## config.mk

```make
export PLATFORM = ihp-sg13g2
export DESIGN_NAME = uart_rpm_decoder
export DESIGN_NICKNAME = d
export VERILOG_FILES = /design/src/rtl/uart_rpm_pkg.sv /design/src/rtl/uart_byte_timeout.sv /design/src/rtl/uart_rpm_decoder.sv
export SDC_FILE = /design/constraint.sdc
export NUM_CORES = 1
export LEC_CHECK = 0
export ABC_AREA = 1
export BUFFER_PORTS_ARGS = -buffer_cell sg13g2_buf_2
export CAP_MARGIN = 0
export CORE_MARGIN = 17
export CORE_UTILIZATION = 26
export CTS_CLUSTER_SIZE = 5
export DETAILED_ROUTE_END_ITERATION = 10
export PLACE_DENSITY = 0.49
export SLEW_MARGIN = 20
export SYNTH_ARGS = -nofsm -noshare
export SYNTH_HDL_FRONTEND = slang
export SYNTH_SLANG_ARGS = --single-unit
```

## constraint.sdc

```tcl
create_clock -name clk -period 2.45 [get_ports clk]
set_clock_uncertainty 0.05 [all_clocks]
set_input_delay 0 -clock clk [delete_from_list [all_inputs] [get_ports clk]]
set_output_delay 0 -clock clk [all_outputs]
set_load 0.02 [all_outputs]
```

## src/rtl/uart_rpm_pkg.sv

```systemverilog
// Shared states and command bytes for the UART RPM decoder.
// UART_RPM_CHECKSUM_EN adds the CSUM state.
package uart_rpm_pkg;

  localparam logic [7:0] CMD_SET      = 8'h91;
  localparam logic [7:0] CMD_STOP_ALL = 8'h90;
  localparam logic [7:0] CMD_RET      = 8'hFF;

  typedef enum logic [2:0] {
    IDLE,
    CHN,
    DATA,
`ifdef UART_RPM_CHECKSUM_EN
    CSUM,
`endif
    COMMIT
  } state_t;

endpackage

```

## src/rtl/uart_byte_timeout.sv

```systemverilog
// Byte-gap watchdog: counts idle clocks while armed.
// expire is suppressed when a byte arrives in the same cycle.
module uart_byte_timeout #(
  parameter int TIMEOUT_CYC = 1000000
) (
  input  logic clk,
  input  logic rstn,
  input  logic arm,
  input  logic kick,
  output logic expire
);

  localparam int CW = $clog2(TIMEOUT_CYC + 1);

  logic [CW-1:0] cnt;

  assign expire = arm && !kick &&
                  (cnt == CW'(TIMEOUT_CYC - 1));

  always_ff @(posedge clk or negedge rstn) begin
    if (!rstn)
      cnt <= '0;
    else if (!arm || kick)
      cnt <= '0;
    else if (!expire)
      cnt <= cnt + CW'(1);
  end

endmodule

```

## src/rtl/uart_rpm_decoder.sv

```systemverilog
// Decodes UART byte frames into per-channel motor targets.
// Define UART_RPM_CHECKSUM_EN to require a trailing XOR checksum byte.
module uart_rpm_decoder
  import uart_rpm_pkg::*;
#(
  parameter int DATA_WIDTH  = 16,
  parameter int NUM_CHN     = 4,
  parameter int STOP_THRESH = 16,
  parameter int TIMEOUT_CYC = 1000000
) (
  input  logic                          clk,
  input  logic                          rstn,
  input  logic                          rx_valid_i,
  input  logic [7:0]                    rx_data_i,
  output logic                          tr_valid_o,
  output logic [2:0]                    tr_chn_o,
  output logic [DATA_WIDTH-1:0]         tr_data_o,
  output logic [NUM_CHN*DATA_WIDTH-1:0] target_o,
  output logic [NUM_CHN-1:0]            stop_o,
  output logic                          err_o
);

  localparam int NB = DATA_WIDTH / 8;
  localparam logic signed [32:0] THR = 33'(STOP_THRESH);

  state_t state, nxt;

  logic [2:0]            chn_q;
  logic [2:0]            bcnt;
  logic [DATA_WIDTH-1:0] asm_q;
  logic [DATA_WIDTH-1:0] tgt [NUM_CHN];

  logic chn_ld, dat_ld, stop_all, err_d, commit;
  logic arm, expire, last, stop_hit;
  logic signed [32:0] tval;

  assign commit = (state == COMMIT);
  assign last   = (bcnt == 3'(NB - 1));
  assign tval   = 33'($signed(asm_q));
  assign stop_hit = (tval > -THR) && (tval < THR);

`ifdef UART_RPM_CHECKSUM_EN
  logic [7:0] csum_q;
  assign arm = (state == DATA) || (state == CSUM);

  always_ff @(posedge clk or negedge rstn) begin
    if (!rstn)
      csum_q <= '0;
    else if (chn_ld)
      csum_q <= rx_data_i;
    else if (dat_ld)
      csum_q <= csum_q ^ rx_data_i;
  end
`else
  assign arm = (state == DATA);
`endif

  uart_byte_timeout #(
    .TIMEOUT_CYC (TIMEOUT_CYC)
  ) u_timeout (
    .clk    (clk),
    .rstn   (rstn),
    .arm    (arm),
    .kick   (rx_valid_i),
    .expire (expire)
  );

  always_ff @(posedge clk or negedge rstn) begin
    if (!rstn)
      state <= IDLE;
    else
      state <= nxt;
  end

  always_comb begin
    nxt      = state;
    chn_ld   = 1'b0;
    dat_ld   = 1'b0;
    stop_all = 1'b0;
    err_d    = 1'b0;
    unique case (state)
      IDLE: begin
        if (rx_valid_i) begin
          if (rx_data_i == CMD_SET)
            nxt = CHN;
          else if (rx_data_i == CMD_STOP_ALL)
            stop_all = 1'b1;
        end
      end
      // COMMIT treats a same-cycle byte as the first byte seen in CHN
      CHN, COMMIT: begin
        nxt = CHN;
        if (rx_valid_i) begin
          if (rx_data_i == CMD_RET) begin
            nxt = IDLE;
          end else if (rx_data_i == CMD_STOP_ALL) begin
            stop_all = 1'b1;
          end else if (rx_data_i < 8'(NUM_CHN)) begin
            chn_ld = 1'b1;
            nxt    = DATA;
          end else begin
            err_d = 1'b1;
            nxt   = IDLE;
          end
        end
      end
      DATA: begin
        if (rx_valid_i) begin
          dat_ld = 1'b1;
          if (last) begin
`ifdef UART_RPM_CHECKSUM_EN
            nxt = CSUM;
`else
            nxt = COMMIT;
`endif
          end
        end else if (expire) begin
          err_d = 1'b1;
          nxt   = IDLE;
        end
      end
`ifdef UART_RPM_CHECKSUM_EN
      CSUM: begin
        if (rx_valid_i) begin
          if (rx_data_i == csum_q) begin
            nxt = COMMIT;
          end else begin
            err_d = 1'b1;
            nxt   = CHN;
          end
        end else if (expire) begin
          err_d = 1'b1;
          nxt   = IDLE;
        end
      end
`endif
      default: nxt = IDLE;
    endcase
  end

  always_ff @(posedge clk or negedge rstn) begin
    if (!rstn) begin
      chn_ld_reset: begin end
      chn_q      <= '0;
      bcnt       <= '0;
      asm_q      <= '0;
      err_o      <= 1'b0;
      tr_valid_o <= 1'b0;
      tr_chn_o   <= '0;
      tr_data_o  <= '0;
      stop_o     <= '1;
      for (int i = 0; i < NUM_CHN; i++)
        tgt[i] <= '0;
    end else begin
      err_o      <= err_d;
      tr_valid_o <= commit;
      tr_chn_o   <= commit ? chn_q : '0;
      tr_data_o  <= commit ? asm_q : '0;
      if (chn_ld) begin
        chn_q <= rx_data_i[2:0];
        bcnt  <= '0;
        asm_q <= '0;
      end else if (dat_ld) begin
        asm_q <= DATA_WIDTH'({asm_q, rx_data_i});
        bcnt  <= bcnt + 3'd1;
      end
      for (int i = 0; i < NUM_CHN; i++) begin
        if (commit && chn_q == 3'(i)) begin
          tgt[i]    <= asm_q;
          stop_o[i] <= stop_hit;
        end
      end
      // a stop-all byte overrides a commit landing in the same cycle
      if (stop_all) begin
        stop_o <= '1;
        for (int i = 0; i < NUM_CHN; i++)
          tgt[i] <= '0;
      end
    end
  end

  for (genvar g = 0; g < NUM_CHN; g++) begin : g_tgt
    assign target_o[g*DATA_WIDTH +: DATA_WIDTH] = tgt[g];
  end

endmodule

```

==> results of run 1 <==
layer usage:
metal	track usage [%]	vias up	wire, um
Metal5	0	-	38
Metal4	0.0672	2	269
Metal3	8.85	42	9410
Metal2	13.4	1939	11200
Metal1	-	2262	-
layout make-up:
| type | count | share of cell area [%] |
|---|---|---|
| flip-flops and latches | 133 | 51.5 |
| repair buffers | 163 | 11.8 |
| inverters | 55 | 2.42 |
| clock buffers | 49 | 11.9 |
| multi-input cells | 333 | 22.1 |
| clock inverters | 5 | 0.215 |
metrics by stage:
step,cells,cell area [um2],setup slack [ns],total power (W)
6_report,738,12600,0.564,0.00676
5_1_grt,738,12600,0.319,0.00700
4_1_cts,738,12600,0.548,0.00681
3_5_place_dp,670,10900,0.555,0.00405
3_3_place_gp,670,10900,0.628,0.00404
2_1_floorplan,543,9780,0.806,0.00374
report_power, final:
group	switching [W]	internal [W]
clock	0.000789	0.00194
combinational	0.000391	0.000184
sequential	0.000147	0.00331
layout by cell type, fill, tap and decap left out:
| cell type | count |
|---|---|
| nand2_1 | 113 |
| nand2_2 | 2 |
| nor2b_1 | 2 |
| a22oi_1 | 1 |
| nor2_1 | 56 |
| inv_4 | 1 |
| nor3_2 | 4 |
| o21ai_1 | 92 |
| buf_2 | 103 |
| inv_2 | 1 |
| a21oi_1 | 14 |
| buf_8 | 33 |
| buf_16 | 16 |
| and2_1 | 3 |
| inv_1 | 58 |
| xnor2_1 | 1 |
| nand3_1 | 5 |
| nor4_1 | 5 |
| nor2b_2 | 1 |
| nor3_1 | 21 |
| and3_1 | 2 |
| nand2b_2 | 1 |
| dlygate4sd3_1 | 14 |
| buf_1 | 46 |
| dfrbpq_1 | 133 |
| nor2_2 | 1 |
| nand4_1 | 8 |
| nand2b_1 | 1 |
final timing paths:
kind,to,from,cells after the start
max,u_timeout.cnt[19],u_timeout.cnt[0],11
min,asm_q[4],rx_data_i[4],4
max reg2reg,u_timeout.cnt[19],u_timeout.cnt[0],11
min reg2reg,target_o[57],target_o[57],2
max in group asynchronous,target_o[25],rstn,5
min in group asynchronous,u_timeout.cnt[8],rstn,2
cell families after synthesis:
| group | count (synthesis) | synth area share (%) |
|---|---|---|
| compound gates | 107 | 9.95 |
| xor+xnor | 1 | 0.148 |
| buf+inv | 77 | 4.77 |
| flops | 133 | 66.6 |
| simple gates | 225 | 18.5 |
worst max-delay path: cells and delay by family (launching register included):
family / cells / cell delay (ns)
flip-flops: 1 / 0.21
AND/OR/NAND/NOR: 11 / 1.51
sequential cells by signal, summed over array words and instances, names as in the netlist:
register       flops
err_o              1
chn_q              3
u_timeout.cnt     20
tr_valid_o         1
stop_o             4
state              2
tr_data_o         16
tr_chn_o           3
asm_q             16
bcnt               3
target_o          64
repair_timing:
item,CTS,global route
hold buffers,14,0
setup endpoints to repair,0,0
hold endpoints to repair,22,0
==> results.toml, run 1 <==
[placement]
port-buffer-count = 99
gp_congestion = 0.458
hpwl_mm = 16.0

[synthesis]
synth_cells = 543
synth_cell_type_count = 24
synth_area_leaders = "dfrbpq_1, o21ai_1, nand2_1"
synthFlopType = "dfrbpq_1"
synth-warning-count = 1
synth_common_cells = "dfrbpq_1, nand2_1, o21ai_1"
syn_area_per_cell_um2 = 18.0
yosysSeqAreaShare_pct = 66.6
syn_area_um2 = 9780
yosysTopAreaCellShare_pct = 66.6
synth_fp_nets = 554
synth_most_common_cell = "dfrbpq_1"
yosysTopAreaCell = "dfrbpq_1"
synth_seq_cells = 133

[sta]
worstMarginPinSlew_ns = 0.506
tns_ns = 0
slew_viol_final = 0
hold_viol = 0
rsz0062_at_grt = "false"
period_needed_ns = 1.89
slew_headroom_pct = 79.8
drv_fanout = 1
finalSetupViolCount = 0
fmax_mhz = 530
period_share_pct = 77.0
holdWs_ns = 0.169

[critical_path]
cp_slowest_cell = "nand4_1"
cp_data_required_time_ns = 2.64
timing.reg2reg.setup_slack_ns = 0.56
crit_type = "reg -> reg"
crit_chain = "nand2_2 > nor3_2 > nand4_1 > nor3_2 > nand3_1 > nor3_2 > nand3_1 > nor3_2 > nand2_2 > nand2b_2 > nor2b_2"
arrival_ns = 2.08
path_common_cell = "nor3_2"
cp-end-kind = "flip-flop"
max_stage_delay_ns = 0.24
crit_fanout = 4
cp-start-kind = "flip-flop"

[detailed_routing]
num_vias = 4245
drcViolationCount = 0
routed_wirelength_mm = 20.9
drtIter0Drc = 165
avgRoutedWirePerCell_um = 28.4
via_per_inst = 5.75
dr.pass1.iters = 4
ant_nets = 0

[floorplan]
initial_utilization_pct = 26.7
die_x_um = 228
rows = 50
die_h_um = 228
core_region_area_um2 = 36600
die_area_um2 = 51900
ios = 100
taps = 0

[cts]
cts_sinks = 133
cts-resized-gates = 0
cts_root_buf = "buf_8"
cts_tree = "done"
post-cts-setup-buffers = 0
cts_buffers = 49
htreeDepth = 5
insertion_delay_ns = 0.37
ctsLongestPathBuffers = 3
path_clk_slew_ns = 0.03

[power_and_ir_drop]
p_per_area_nw_per_um2 = 534
power.ir.vdd_worst_v = 0.00689
leakage_nw = 1570

[final_layout]
synthToLayoutAreaGrowth_pct = 29.3
nets = 746
post-route-util_pct = 34.6
drive_gt1_share_pct = 22.1
regArea_um2 = 6520
multiInputGateArea_um2 = 2800
fillers = 2341
antenna_cells = 0

[global_route]
grt_max_degree = 17
grt_pass1_vias = 4583
antenna_found_initial = 0
grt_util_all_layers_pct = 5.45
grt_overflow_total = 0
grt_first_pass_wirelength_mm = 32.4

[flow_run]
cap_violations = 0

[worst_hold_path]
hold_path.class = "in -> reg"

[outcome]
status = "complete, but fails checks"
violations = "fanout limit"
Power figures use the tool's default switching activity.
==> run 2, diff against run 1 <==
==> constraint.sdc (replaced) <==
create_clock -name clk -period 1.83 [get_ports clk]
set_clock_uncertainty 0.05 [all_clocks]
set_input_delay 0 -clock clk [delete_from_list [all_inputs] [get_ports clk]]
set_output_delay 0 -clock clk [all_outputs]
set_load 0.02 [all_outputs]
==> results.toml, run 2 (synthesis results as in run 1) <==
[floorplan]
die_x_um = 228
die_h_um = 228
rows = 50
core_region_area_um2 = 36600
die_area_um2 = 51900
ios = 100
initial_utilization_pct = 26.7
taps = 0

[final_layout]
largest_register_ffs = 64
stdcell_area_um2 = 12700
antenna_cells = 0
multiInputGateArea_um2 = 2800
synthToLayoutAreaGrowth_pct = 30.2
most-common-layout-cells = "dfrbpq_1, nand2_1, buf_2"
fillers = 2358
layout_commonest_cell = "dfrbpq_1"
drive_gt1_share_pct = 21.4
nets = 762
regArea_um2 = 6520

[critical_path]
cp_data_required_time_ns = 2.02
crit_fanout = 4
arrival_ns = 1.88
cp-start-kind = "flip-flop"
crit_type = "reg -> reg"
cp-end-kind = "flip-flop"

[sta]
period_needed_ns = 1.69
worstMarginPinSlew_ns = 0.440
slew_headroom_pct = 82.5
finalSetupViolCount = 0
drv_fanout = 1
fmax_mhz = 591
period_share_pct = 92.5
hold_viol = 0
slew_viol_final = 0
worst_slack_ns = 0.137

[global_route]
grt_util_all_layers_pct = 5.53
grt_max_degree = 17
antenna_found_initial = 0
grt_first_pass_wirelength_mm = 32.8
grt_overflow_total = 0
grt_pass1_vias = 4620

[power_and_ir_drop]
combPwrFrac_pct = 8.6
power.ir.vdd_worst_v = 0.0121
power.share.clock_pct = 40.4
p_per_area_nw_per_um2 = 713
power_frac_seq_pct = 51.0
intPower_w = 0.00726
p_sw_w = 0.00181
leakage_nw = 1570
power_w = 0.00907
sw_frac_of_total_pct = 19.9

[outcome]
violations = "fanout limit"
status = "complete, but fails checks"

[detailed_routing]
dr.pass1.iters = 4
drtIter0Drc = 172
avgRoutedWirePerCell_um = 28.3
num_vias = 4375
routed_wirelength_mm = 21.3
drcViolationCount = 0
via_per_inst = 5.80
drt-metal2-wl_mm = 11.6
wl_metal3_mm = 9.51
ant_nets = 0
metal4_length_um = 205

[placement]
hpwl_mm = 16.2
gp_congestion = 0.453
dpl_cell_area_um2 = 11000
dp_slack_ns = 0.135
port-buffer-count = 99

[cts]
htreeDepth = 5
cts_buffers = 49
cts_tree = "done"
insertion_delay_ns = 0.37
path_clk_slew_ns = 0.03
cts_sinks = 133
cts_root_buf = "buf_8"
ctsLongestPathBuffers = 3

[worst_hold_path]
hold_path.class = "in -> reg"

[flow_run]
cap_violations = 0
-- run 2: cell types whose count changed in the layout (fill, tap and decap cells not counted), sizes merged --
cell	delta
buf	+20
dlygate4sd3	-4
-- run 2: worst paths after layout --
check / startpoint / endpoint / slack, ns / cells past startpoint
max: u_timeout.cnt[1] / u_timeout.cnt[19] / 0.14 / 12
max reg2reg: u_timeout.cnt[1] / u_timeout.cnt[19] / 0.14 / 12
max in group asynchronous: rstn / target_o[50] / 0.88 / 5
min: rx_data_i[7] / asm_q[7] / 0.16 / 4
min reg2reg: target_o[4] / target_o[4] / 0.24 / 2
min in group asynchronous: rstn / u_timeout.cnt[11] / 0.33 / 3
-- run 2: repair_timing --
item | CTS | global route
hold buffers | 10 | 0
setup endpoints to repair | 0 | 3
resized for setup | 0 | 1
setup buffers | 0 | 4
endpoints found under the hold margin | 21 | 0
-- run 2: area by class of cell --
cell class                 instances  share of cell area, %
sequential                       133                   51.2
multi-input combinational        333                   22.0
timing repair buffer             179                   12.4
clock buffer                      49                   11.8
inverter                          55                   2.41
clock inverter                     5                  0.214
-- run 2: metrics by stage --
stage                     TNS (ns)  std cells  util [%]  hold WS (ns)
final                            0        754      34.8         0.164
after global routing      -0.00577        754      34.8         0.161
after CTS                        0        750      34.7         0.157
after detailed placement         0        686      30.1         0.153
after global placement           0        686      30.1         0.150
after floorplan                  0        543         -        0.0470
-- run 2: routing by layer --
metal   global-route usage (%)  vias up  part of all wire, %
Metal4                       0        0                 0.96
Metal3                    8.88       41                   45
Metal2                    13.7     2037                   54
Metal5                       0        -                    0
Metal1                       -     2297                    -
-- run 2: power groups by stage --
stage	Sequential [W]	Combinational, W	Clock [W]
floorplan	0.00465	0.000356	0
global placement	0.00465	0.000763	0
detailed placement	0.00466	0.000775	0
CTS	0.00463	0.000792	0.00370
global route	0.00466	0.000874	0.00386
finish	0.00463	0.000778	0.00367
-- run 2: worst max-delay path, cell delays in order (launching register included) --
cell	delay, ns
dfrbpq_1	0.20
nand2_2	0.08
nor3_2	0.10
nand4_1	0.18
nor3_2	0.14
nand3_1	0.17
nor3_2	0.11
nand3_1	0.11
buf_4	0.10
nor3_2	0.14
nand2_2	0.08
nand2b_2	0.04
nor2b_2	0.09
==> run 3, diff against run 2 <==
--- a/config.mk
+++ b/config.mk
@@ -12,7 +12,6 @@
 export CORE_UTILIZATION = 26
 export CTS_CLUSTER_SIZE = 5
 export DETAILED_ROUTE_END_ITERATION = 10
-export PLACE_DENSITY = 0.49
 export SLEW_MARGIN = 20
 export SYNTH_ARGS = -nofsm -noshare
 export SYNTH_HDL_FRONTEND = slang
==> results.toml, run 3 (synthesis results as in run 1) <==
[worst_hold_path]
hold_path.class = "in -> reg"
whs_endpoint = "asm_q[6]"
worstHoldPathCells = 4
worstHoldStart = "rx_data_i[6]"

[placement]
hpwl_mm = 15.7
dpl_cell_area_um2 = 11000
gp_congestion = 0.470
port-buffer-count = 99
place_inst = 681

[final_layout]
largest_register_ffs = 64
antenna_cells = 0
synthToLayoutAreaGrowth_pct = 30.2
layout_commonest_cell = "dfrbpq_1"
multiInputGateArea_um2 = 2800
regArea_um2 = 6520
most-common-layout-cells = "dfrbpq_1, nand2_1, buf_2"
stdcell_area_um2 = 12700
instances_no_fill = 749
drive_gt1_share_pct = 22.4
nets = 757
fillers = 2323
post-route-util_pct = 34.8

[power_and_ir_drop]
leakage_nw = 1570
power.ir.vdd_worst_v = 0.0156
p_per_area_nw_per_um2 = 710
power_frac_seq_pct = 51.2
combPwrFrac_pct = 8.5
sw_frac_of_total_pct = 19.6
intPower_w = 0.00726
power.share.clock_pct = 40.4
p_sw_w = 0.00177

[critical_path]
crit_type = "reg -> reg"
cp-end-kind = "flip-flop"
r2r-end = "u_timeout.cnt[19]"
crit_fanout = 4
cp_data_required_time_ns = 2.02
arrival_ns = 1.91
cp-start-kind = "flip-flop"
r2r-start = "u_timeout.cnt[0]"
reg2reg_depth = 11
timing.reg2reg.setup_slack_ns = 0.11

[floorplan]
core_region_area_um2 = 36600
die_x_um = 228
die_h_um = 228
taps = 0
initial_utilization_pct = 26.7
rows = 50
die_area_um2 = 51900
ios = 100

[detailed_routing]
routed_wirelength_mm = 20.7
via_per_inst = 5.75
num_vias = 4308
wl_metal3_mm = 9.70
avgRoutedWirePerCell_um = 27.6
drt-metal2-wl_mm = 10.6
dr.pass1.iters = 4
metal4_length_um = 366
drcViolationCount = 0
drtIter0Drc = 233
ant_nets = 0

[global_route]
grt_util_all_layers_pct = 5.34
grt_max_degree = 17
grt_first_pass_wirelength_mm = 31.3
grt_pass1_vias = 4474
antenna_found_initial = 0
grt_overflow_total = 0

[sta]
worstMarginPinSlew_ns = 0.387
hold_viol = 0
tns_ns = 0
slew_viol_final = 0
period_needed_ns = 1.72
period_share_pct = 94.1
drv_fanout = 1
fmax_mhz = 580
slew_headroom_pct = 84.6
finalSetupViolCount = 0

[cts]
insertion_delay_ns = 0.36
htreeDepth = 5
cts_tree = "done"
cts_buffers = 49
cts-resized-gates = 0
cts_root_buf = "buf_8"
ctsLongestPathBuffers = 3
path_clk_slew_ns = 0.02
cts_sinks = 133

[outcome]
violations = "fanout limit"
status = "complete, but fails checks"

[flow_run]
cap_violations = 0
## run 3: changes by cell type in the layout (fill, tap and decap cells not counted)
cell / before / now
buf_1: 69 / 55
buf_2: 99 / 106
buf_8: 33 / 34
dfrbpq_1: 132 / 133
dfrbpq_2: 1 / 0
dlygate4sd3_1: 10 / 11
## run 3: power by group through the flow
stage	sequential (W)	clock [W]	combinational, W
finish	0.00462	0.00365	0.000765
global route	0.00465	0.00382	0.000867
CTS	0.00462	0.00367	0.000786
detailed placement	0.00465	0	0.000765
global placement	0.00465	0	0.000755
floorplan	0.00465	0	0.000356
## run 3: area by class of cell
cell class / instances / share of cell area (%)
multi-input cells: 333 / 22.0
clock inverters: 5 / 0.214
clock buffers: 49 / 11.8
flip-flops and latches: 133 / 51.2
inverters: 55 / 2.41
repair buffers: 174 / 12.4
## run 3: repair_timing
| action | 4_1_cts | 5_1_grt |
|---|---|---|
| hold buffers | 11 | 0 |
| hold endpoints to repair | 21 | 0 |
| endpoints found under the setup margin | 0 | 2 |
| setup buffers | 0 | 3 |
## run 3: per-layer routing
layer   up-vias  GRT usage, %  share of wire, %
Metal5        -             0                 0
Metal4        0             0               1.8
Metal3       60          9.11                47
Metal2     1948          12.6                51
Metal1     2300             -                 -
## run 3: critical path, stage by stage (launching register included)
cell and delay [ns]:
dfrbpq_1 0.21, nand2_2 0.08, nor3_2 0.11, nand4_1 0.19, nor3_2 0.14, nand3_1 0.14, nor3_2 0.10, nand3_1 0.18
nor3_2 0.18, nand2_2 0.09, nand2b_2 0.04, nor2b_2 0.10
## run 3: worst max path at each step
stage | from | to | slack, ns | depth (start not counted)
6_report | u_timeout.cnt[0] | u_timeout.cnt[19] | 0.11 | 11
5_1_grt | u_timeout.cnt[0] | u_timeout.cnt[19] | -0.005 | 11
4_1_cts | u_timeout.cnt[0] | u_timeout.cnt[19] | 0.11 | 11
3_5_place_dp | u_timeout.cnt[0] | u_timeout.cnt[19] | 0.15 | 11
3_3_place_gp | u_timeout.cnt[0] | u_timeout.cnt[19] | 0.20 | 11
2_1_floorplan | u_timeout.cnt[0] | u_timeout.cnt[19] | 0.19 | 11
## run 3: stage by stage
step | total power, W | setup WS, ns | hold slack [ns]
after floorplan | 0.00501 | 0.186 | 0.0470
after global placement | 0.00540 | 0.196 | 0.140
after detailed placement | 0.00541 | 0.146 | 0.148
after CTS | 0.00908 | 0.109 | 0.177
after global routing | 0.00934 | -0.00457 | 0.185
final | 0.00903 | 0.107 | 0.178
